### config.mk
export PLATFORM = asap7
export DESIGN_NAME = register_transfer_sequencer
export DESIGN_NICKNAME = d
export VERILOG_FILES = /design/src/rtl/register_transfer_sequencer.sv
export SDC_FILE = /design/constraint.sdc
export NUM_CORES = 1
export LEC_CHECK = 0
export BUFFER_PORTS_ARGS = -buffer_cell BUFx4_ASAP7_75t_R
export CORE_ASPECT_RATIO = 0.9
export CORE_MARGIN = 1.2
export CORE_UTILIZATION = 44
export CORNER = TC
export CTS_CLUSTER_SIZE = 10
export DETAILED_ROUTE_END_ITERATION = 7
export PLACE_DENSITY = 0.77
export SYNTH_ARGS = -nofsm -noshare
export SYNTH_HDL_FRONTEND = slang
export SYNTH_SLANG_ARGS = --single-unit
### constraint.sdc
# times in ps, capacitances in fF
create_clock -name clock -period 260 [get_ports clock]
set_input_delay 13 -clock clock [delete_from_list [all_inputs] [get_ports clock]]
set_output_delay 13 -clock clock [all_outputs]
set_load 1 [all_outputs]
### src/rtl/register_transfer_sequencer.sv
// Register-transfer sequencer: fetches one instruction byte (plus an optional immediate)
// and steps the register file, ALU and output port through MOV, LDI, ALU and OUT.
//
// state  | meaning
// IDLE   | ready for an instruction byte
// DECODE | instruction latched, choose the IMM or EXEC path
// IMM    | waiting for the immediate byte, then write it to dst
// EXEC   | register read: MOV/OUT complete here, ALU latches operands
// WB     | ALU result written back to dst
module register_transfer_sequencer (
  input  logic       clock,
  input  logic       reset,
  input  logic       instr_valid,
  output logic       instr_ready,
  input  logic [7:0] instr,
  input  logic       imm_valid,
  output logic       imm_ready,
  input  logic [7:0] imm_data,
  output logic [7:0] imm_bus,
  output logic       imm_enable,
  output logic [1:0] in_regselect,
  output logic [1:0] out_regselect,
  output logic [1:0] alu_regselect,
  output logic       load,
  output logic       enable,
  output logic       alu_latch,
  output logic       alu_enable,
  output logic       port_strobe,
  output logic       busy,
  output logic [7:0] retired_count
);

  typedef enum logic [2:0] {IDLE, DECODE, IMM, EXEC, WB} state_t;

  localparam logic [1:0] OP_MOV = 2'b00;
  localparam logic [1:0] OP_LDI = 2'b01;
  localparam logic [1:0] OP_ALU = 2'b10;
  localparam logic [1:0] OP_OUT = 2'b11;

  state_t     state, state_next;
  logic [5:0] instr_q;
  logic       retire;
  logic [1:0] op, dst, src;
  logic       unused_instr_bits;

  // The low two instruction bits carry no meaning and are not stored.
  assign unused_instr_bits = ^instr[1:0];

  assign op  = instr_q[5:4];
  assign dst = instr_q[3:2];
  assign src = instr_q[1:0];

  always_ff @(posedge clock) begin
    if (!reset) begin
      state         <= IDLE;
      instr_q       <= '0;
      retired_count <= '0;
    end else begin
      state <= state_next;
      if (state == IDLE && instr_valid) instr_q <= instr[7:2];
      if (retire) retired_count <= retired_count + 8'd1;
    end
  end

  always_comb begin
    state_next    = state;
    retire        = 1'b0;
    instr_ready   = 1'b0;
    imm_ready     = 1'b0;
    imm_bus       = 8'h00;
    imm_enable    = 1'b0;
    in_regselect  = 2'd0;
    out_regselect = 2'd0;
    alu_regselect = 2'd0;
    load          = 1'b0;
    enable        = 1'b0;
    alu_latch     = 1'b0;
    alu_enable    = 1'b0;
    port_strobe   = 1'b0;
    case (state)
      IDLE: begin
        instr_ready = 1'b1;
        if (instr_valid) state_next = DECODE;
      end
      DECODE: state_next = (op == OP_LDI) ? IMM : EXEC;
      IMM: begin
        imm_ready = 1'b1;
        if (imm_valid) begin
          imm_enable   = 1'b1;
          imm_bus      = imm_data;
          load         = 1'b1;
          in_regselect = dst;
          retire       = 1'b1;
          state_next   = IDLE;
        end
      end
      EXEC: begin
        case (op)
          OP_MOV: begin
            enable        = 1'b1;
            out_regselect = src;
            load          = 1'b1;
            in_regselect  = dst;
            retire        = 1'b1;
            state_next    = IDLE;
          end
          OP_ALU: begin
            // dst is read onto the databus while src feeds the ALU's second port.
            alu_regselect = src;
            out_regselect = dst;
            enable        = 1'b1;
            alu_latch     = 1'b1;
            state_next    = WB;
          end
          OP_OUT: begin
            enable        = 1'b1;
            out_regselect = src;
            port_strobe   = 1'b1;
            retire        = 1'b1;
            state_next    = IDLE;
          end
          default: state_next = IDLE;
        endcase
      end
      WB: begin
        alu_enable   = 1'b1;
        load         = 1'b1;
        in_regselect = dst;
        retire       = 1'b1;
        state_next   = IDLE;
      end
      default: state_next = IDLE;
    endcase
  end

  assign busy = (state != IDLE);

endmodule

==> results of run 1 <==
## power by group
group / internal, µW / switching [µW] / leakage [µW]
clock network: 15.7 / 24.8 / 0.000273
registers: 84.4 / 4.94 / 0.00383
logic: 38.1 / 28.0 / 0.0219
total: 138 / 57.8 / 0.0260
## repair_timing
action,4_1_cts,5_1_grt
setup buffers,4,0
pin swaps,0,1
endpoints found under the hold margin,0,1
resized for setup,7,3
cloned,0,0
hold buffers,0,1
endpoints found under the setup margin,15,20
## worst max-delay path by stage
| stage | end | slack [ps] | cells past startpoint |
|---|---|---|---|
| 5_1_grt | in_regselect[0] | -23 | 5 |
| 4_1_cts | in_regselect[1] | -12 | 5 |
| 6_report | in_regselect[0] | -14 | 5 |
| 2_1_floorplan | retired_count[6] | 0.3 | 6 |
| 3_3_place_gp | retired_count[6] | 12 | 5 |
| 3_5_place_dp | retired_count[6] | 10 | 5 |
## flip-flops by register name, summed over array words and instances (netlist names)
| register | count |
|---|---|
| instr_q | 6 |
| retired_count | 8 |
| state | 3 |
## layout by cell type, fill, tap and decap left out
cell type,instances
DFFHQNx2,1
OA211x2,13
DFFHQNx1,16
AOI21x1,1
AND2x2,13
AO31x2,1
OR3x1,5
AND3x2,2
OR5x2,2
AND3x1,6
BUFx3,14
NOR2x1,6
OR2x2,2
OR5x1,1
OAI21x1,6
OR4x1,3
OR3x2,2
XOR2x1,1
BUFx4f,2
AO21x1,1
AND3x4,1
INVx1,22
BUFx6f,2
NAND2x1,10
BUFx4,45
XNOR2x2,2
NAND2x2,1
BUFx2,5
INVx2,3
OA21x2,4
## stage by stage
| step | total power [µW] | setup TNS (ps) | cell area, µm² | utilization (%) |
|---|---|---|---|---|
| after floorplan | 133 | 0 | 15.1 | - |
| after global placement | 153 | 0 | 21.6 | 68.9 |
| after detailed placement | 154 | 0 | 21.6 | 68.9 |
| after CTS | 195 | -115 | 22.4 | 71.4 |
| after global routing | 202 | -269 | 22.6 | 72.2 |
| final | 196 | -119 | 22.6 | 72.2 |
## metal layers
metal	wire length (µm)	up-vias	track usage, %
M1	-	555	-
M2	143	674	13.7
M3	167	71	13.5
M4	30	21	2.75
M5	11	0	1.59
M6	0	0	0
M7	0	-	0
## worst max-delay path, stage by stage (launching register included)
cell      delay, ps
DFFHQNx1         74
BUFx3            32
OR5x1            47
AND3x2           26
NOR2x1           11
BUFx4            25
## cells by family after synthesis
logic type	Yosys count	synth area share [%]
AO/OA/AOI/OAI	26	20.3
XOR/XNOR	3	3.29
flip-flops	17	32.9
AND/OR/NAND/NOR	54	33.1
buffers and inverters	30	10.3
## final cells by class
cell class,instances,share of cell area [%]
multi-input cells,83,38.4
repair buffers,64,28.4
flip-flops and latches,17,22.0
inverters,25,5.03
well taps,38,4.90
clock buffers,4,1.29
==> impl_metrics.tcl, run 1 <==
set metrics [dict create \
    netlist_instances 130 \
    die_h_um 7.95 \
    cts_buffer_depth 2 \
    port_buffers 48 \
    gp_congestion 0.531 \
    arrival_ps 261 \
    min_to "instr_q[2]" \
    criticalPathCategory "flop to output port" \
    rr_endpoint "retired_count[6]" \
    yosys.area.top_type "DFFHQNx1" \
    htree_num_levels 1 \
    drc 0 \
    ant_nets 0 \
    placed_cells 222 \
    cts_tree "built" \
    start_kind "flop" \
    syn_nets 150 \
    routedWlPerCell_um 1.52 \
    die-area_um2 68.1 \
    yosys_warnings 1 \
    vias 1321 \
    crit_fanout 5 \
    cap_violations 0 \
    fill_cells 184 \
    area_delta_synth_final_pct 50.2 \
    violations "negative setup slack" \
    reg2reg_slack_ps -4 \
    io_pins 51 \
    worst_pin_slew_ps 104 \
    hold_slack_ps 2.10 \
    irDropWorstVdd_uv 2820 \
    required_ps 247 \
    drive_above_1_share_pct 59.6 \
    dr.first_iter.drc_count 23 \
    setup_viol 14 \
    max_slew_margin_pct 67.5 \
    clock_latency_ps 45 \
    cts-root-buf "BUFx2" \
    grt_overflow_total 0 \
    hold_path.class "input port to flop" \
    cts.sinks 17 \
    vias_per_cell 5.72 \
    fin_crit_sh_pct 105 \
    synthesis.area_um2 15.0 \
    yosysMostFrequentCell "INVx1" \
    period_minus_slack_ps 274 \
    seq_area_frac_synth_pct 32.9 \
    coreArea_um2 31.3 \
    rsz0062_at_grt "yes" \
    grt_pass1_vias 1276 \
    yosys-top-cells-area "DFFHQNx1 (33%), OA211x2 (10%), AND2x2 (7.6%)" \
    synth_top_area_share_pct 32.9 \
    start_util_pct 48.1 \
    final_cells 231 \
    critPathLaunch "state[1]" \
    grt_start_max_net_pins 15 \
    dpl.hpwl_um 285 \
    register_area_um2 4.97 \
    holdPathStages 2 \
    drv_slew 0 \
    synth_flop_cell "DFFHQNx1" \
    multiInputGateArea_um2 8.68 \
    grt_usage_pct 6.52 \
    leakage_uw 0.0260 \
    power_density_nw_per_um2 8680 \
    dr.pass1.iters 2 \
    totalWireLength_um 352 \
    synth_common_cells "INVx1 (25), DFFHQNx1 (17), AND2x2 (13), OA211x2 (13), NAND2x1 (10)" \
    setup.worst_path.end_class "output port" \
    worstHoldStart "instr[4]" \
    ys_ff_latch 17 \
    syn_area_per_cell_um2 0.116 \
    place_ws_ps 9.65 \
    ys_types 25 \
    fin_ws_ps -13.9 \
    die_w_um 8.56 \
    run_status "complete, but fails checks" \
    num_antenna_cells 0 \
    r2r-start "instr_q[4]" \
    placementRows 19 \
    hold_violations 0 \
    reg2regPathDepth 6 \
    fin_skew_ps 4.24 \
    cts_made_buffers 3 \
    async_reset_ff_share_pct 0 \
    grt_pass1_wl_um 568 \
    clkTransAtPathRegs_ps 32 \
    max_clock_freq_mhz 3650 \
    fin_nets 214 \
]
Note: power is estimated with default switching activity, not from simulation.
==> run 2, diff against run 1 <==
RECOVER_POWER = 25   (was not set)
==> run 2 against run 1 <==
The run still ends with negative setup slack unresolved. Highest routed layer unchanged. Critical path depth did not move. Die area did not move. Maximum frequency did not move. Sequential share of layout area barely moved. Global-route usage did not move. Count of clock-buffer cells in the layout did not move. Wire length did not move. Critical path type unchanged. Non-clock buffer count did not move.
==> impl_metrics.tcl, run 2 (synthesis results as in run 1) <==
set metrics [dict create \
    final_common_cell "BUFx4" \
    arrival_ps 261 \
    grt_usage_pct 6.52 \
    dpl.hpwl_um 285 \
    worst_pin_slew_ps 104 \
    cts_buffer_depth 2 \
    multiInputGateArea_um2 8.68 \
    clkTransAtPathRegs_ps 32 \
    p_sw_share_pct 29.5 \
    period_minus_slack_ps 274 \
    fin_skew_ps 4.24 \
    fin_nets 214 \
    max_clock_freq_mhz 3650 \
    cts-root-buf "BUFx2" \
    grt_overflow_total 0 \
    fill_cells 185 \
    drc 0 \
    cts_tree "built" \
    placed_cells 222 \
    die_w_um 8.56 \
    leakage_uw 0.0259 \
    gp_congestion 0.531 \
    sequentialPowerShare_pct 45.6 \
    ant_nets 0 \
    cts.sinks 17 \
    vias 1321 \
    cp_top_family "simple AND/OR/NAND/NOR gates" \
    grt_pass1_wl_um 568 \
    dr.first_iter.drc_count 23 \
    hold_violations 0 \
    start_kind "flop" \
    die_h_um 7.95 \
    largest_reg_flops 8 \
    hold_path.class "input port to flop" \
    place_ws_ps 9.65 \
    final_cells 231 \
    p_comb_share_pct 33.8 \
    dr.pass1.iters 2 \
    final_cell_mix "BUFx4 (45), INVx1 (22), DFFHQNx1 (16)" \
    drv_slew 0 \
    grt_start_max_net_pins 15 \
    top_register "retired_count" \
    slowest_delay_ps 74 \
    drive_above_1_share_pct 59.6 \
    cap_violations 0 \
    violations "negative setup slack" \
    fin_crit_sh_pct 105 \
    setup_viol 14 \
    run_status "complete, but fails checks" \
    worstPathCellList "BUFx3 -> OR5x1 -> AND3x2 -> NOR2x1 -> BUFx4" \
    path_buf_inv 2 \
    grt_pass1_vias 1276 \
    criticalPathCategory "flop to output port" \
    htree_num_levels 1 \
    coreArea_um2 31.3 \
    crit_fanout 5 \
    placementRows 19 \
    internal_power_uw 138 \
    port_buffers 48 \
    vias_per_cell 5.72 \
    switching_power_uw 57.8 \
    register_area_um2 4.97 \
    die-area_um2 68.1 \
    start_util_pct 48.1 \
    routedWlPerCell_um 1.52 \
    fin_tns_setup_ps -119 \
    max_slew_margin_pct 67.5 \
    clockPowerShare_pct 20.7 \
    area_delta_synth_final_pct 50.1 \
    required_ps 247 \
    cts_made_buffers 3 \
    num_antenna_cells 0 \
    power_density_nw_per_um2 8680 \
    setup.worst_path.end_class "output port" \
    irDropWorstVdd_uv 2820 \
    cp_slowest_cell "DFFHQNx1" \
    clock_latency_ps 45 \
    rsz0062_at_grt "yes" \
    largestRegisters "retired_count (8), instr_q (6), state (3)" \
    fin_ws_ps -13.9 \
    totalWireLength_um 352 \
    io_pins 51 \
]
## run 2: repair_timing
action / 4_1_cts / 5_1_grt
hold buffers: 0 / 1
gates resized for setup: 7 / 3
setup buffers: 4 / 0
hold endpoints to repair: 0 / 1
pin swaps: 0 / 1
endpoints found under the setup margin: 15 / 20
## run 2: worst reg2reg max path: stages, from the launching register on
cell and delay [ps]:
DFFHQNx1 62, BUFx3 25, XOR2x1 24, OR4x1 39, AND3x2 39, OR4x1 50, NAND2x2 12
## run 2: path summary, 6_finish.rpt
kind                    from                to  slack [ps]  depth (start not counted)
hold reg to reg     state[2]          state[0]          63                          1
hold / removal      instr[4]        instr_q[2]           2                          2
setup / recovery    state[1]   in_regselect[0]         -14                          5
setup reg to reg  instr_q[4]  retired_count[6]          -4                          6
## run 2: cell type report
cell class / instances / share of cell area, %
multi-input combinational: 83 / 38.4
timing repair buffer: 64 / 28.3
sequential: 17 / 22.0
inverter: 25 / 5.04
tap: 38 / 4.91
clock buffer: 4 / 1.29
## run 2: metal layers
layer  up-vias  track usage (%)  routed length (µm)
M2         674             13.7                 143
M4          21             2.75                  30
M7           -                0                   0
M3          71             13.5                 167
M1         555                -                   -
M6           0                0                   0
M5           0             1.59                  11
## run 2: through the flow
stage	total power [µW]	area [µm²]	util [%]	hold slack [ps]
after floorplan	133	15.1	-	28.5
after global placement	153	21.6	68.9	52.4
after detailed placement	154	21.6	68.9	53.1
after CTS	195	22.4	71.4	0.570
after global routing	202	22.6	72.1	0.0529
final	196	22.6	72.1	2.10
## run 2: power groups by stage
stage / sequential [µW] / clock [µW] / combinational (µW)
after detailed placement: 93.6 / 0 / 60.7
after global placement: 93.6 / 0 / 59.9
after floorplan: 93.4 / 0 / 39.4
after CTS: 89.4 / 40.4 / 65.4
final: 89.4 / 40.5 / 66.2
after global routing: 89.7 / 42.8 / 69.7
==> run 3, diff against run 2 <==
CORE_ASPECT_RATIO = not set   (was 0.9)
MAX_ROUTING_LAYER = M5   (was not set)
clock period = 250 ps   (was 260 ps; I/O delays follow)
==> run 3 against run 2 <==
The flow still finishes with violations (negative setup slack). Clock skew down 0.77 ps. Sequential cell count unchanged. Clock power up 3%. Final area up 9.8%. Critical endpoint is now in_regselect[1]. Largest cell class unchanged. Largest power group unchanged.
==> impl_metrics.tcl, run 3 (synthesis results as in run 1) <==
set metrics [dict create \
    num_antenna_cells 0 \
    sequentialPowerShare_pct 43.7 \
    final_common_cell "BUFx4" \
    largest_reg_flops 8 \
    cp_top_family "simple AND/OR/NAND/NOR gates" \
    area_delta_synth_final_pct 64.8 \
    hold_violations 0 \
    fin_crit_sh_pct 110 \
    start_util_pct 45.9 \
    hold_slack_ps 2.60 \
    placementRows 21 \
    largestRegisters "retired_count (8), instr_q (6), state (3)" \
    switching_power_uw 62.3 \
    cts_made_buffers 3 \
    setup_viol 18 \
    grt_overflow_total 0 \
    top_register "retired_count" \
    dr.pass1.iters 2 \
    worst_pin_slew_ps 101 \
    leakage_uw 0.0308 \
    internal_power_uw 151 \
    slowest_delay_ps 72 \
    setup.worst_path.end_class "output port" \
    drc 0 \
    irDropWorstVdd_uv 5340 \
    gp_congestion 0.549 \
    fin_skew_ps 3.47 \
    final_core_util_pct 75.7 \
    die_h_um 8.25 \
    fin_nets 224 \
    cts_buffer_depth 2 \
    worstPathCellList "BUFx3 -> BUFx6f -> OR5x1 -> AND3x2 -> NOR2x1 -> BUFx4" \
    p_sw_share_pct 29.3 \
    crit_fanout 5 \
    routedWlPerCell_um 1.49 \
    die-area_um2 68.0 \
    clock_latency_ps 45 \
    dr.first_iter.drc_count 31 \
    use_m2_pct 13.7 \
    coreArea_um2 32.8 \
    die_w_um 8.25 \
    htree_num_levels 1 \
    arrival_ps 263 \
    clkTransAtPathRegs_ps 31 \
    grt_most_used_layer "M2" \
    dpl.hpwl_um 284 \
    place_area_um2 21.9 \
    cts_tree "built" \
    max_slew_margin_pct 68.3 \
    run_status "complete, but fails checks" \
    io_pins 51 \
    vias 1379 \
    fin_tns_setup_ps -213 \
    use_m4_pct 1.77 \
    rsz0062_at_grt "yes" \
    cap_violations 0 \
    hold_path.class "input port to flop" \
    drv_slew 0 \
    power_density_nw_per_um2 8580 \
    grt_util_m3_pct 13.2 \
    violations "negative setup slack" \
    place_ws_ps 6.78 \
    final_cell_mix "BUFx4 (34), INVx1 (20), DFFHQNx1 (17), BUFx3 (17), BUFx6f (14)" \
    port_buffers 48 \
    period_minus_slack_ps 276 \
    cts-root-buf "BUFx2" \
    grt_pass1_vias 1306 \
    ant_nets 0 \
    grt_pass1_wl_um 577 \
    required_ps 238 \
    grt_usage_pct 8.45 \
    path_buf_inv 3 \
    clockPowerShare_pct 19.7 \
    vias_per_cell 5.63 \
    criticalPathCategory "flop to output port" \
    grt_start_max_net_pins 15 \
    totalWireLength_um 366 \
    cts.sinks 17 \
    cp_slowest_cell "DFFHQNx1" \
    start_kind "flop" \
    final_area_um2 24.8 \
    fin_ws_ps -25.6 \
    max_clock_freq_mhz 3630 \
    drive_above_1_share_pct 62.1 \
    p_comb_share_pct 36.6 \
]
[run 3: changes by cell type in the layout (fill, tap and decap cells not counted), sizes merged]
cell / previous run / this run
BUF: 68 / 77
INV: 25 / 26
[run 3: area by class of cell]
class	instances	area (µm²)
sequential	17	4.96
timing repair inverter	1	0.102
multi-input combinational	83	9.24
tap	42	1.22
fill	187	7.96
timing repair buffer	73	7.76
clock buffer	4	0.292
inverter	25	1.22
[run 3: stage by stage]
stage	total power [µW]	cells
finish	213	245
global route	220	245
CTS	208	238
detailed placement	161	228
global placement	161	228
floorplan	138	130
[run 3: final timing paths]
check,from,end,slack [ps],cells after the start
min,instr[3],instr_q[1],3,2
min reg2reg,retired_count[3],retired_count[3],69,2
max reg2reg,state[0],retired_count[6],-7,5
max,state[0],in_regselect[1],-26,6
[run 3: per-layer routing]
| layer | up-vias | wire length [µm] |
|---|---|---|
| M1 | 575 | - |
| M2 | 702 | 137 |
| M3 | 80 | 177 |
| M4 | 22 | 31 |
| M5 | 0 | 20 |
| M6 | 0 | 0 |
| M7 | - | 0 |
[run 3: power groups by stage]
stage | registers (µW) | logic [µW] | clock network, µW
floorplan | 97.1 | 40.9 | 0
global placement | 97.0 | 63.7 | 0
detailed placement | 97.1 | 64.4 | 0
CTS | 93.0 | 72.6 | 42.4
global route | 93.3 | 81.9 | 45.1
finish | 92.9 | 78.0 | 41.9
[run 3: what timing repair did]
item,in CTS,in global routing
cloned,1,0
setup buffers,4,4
endpoints found under the hold margin,1,3
pin swaps,5,7
hold buffers,1,3
setup endpoints to repair,18,25
resized for setup,38,14
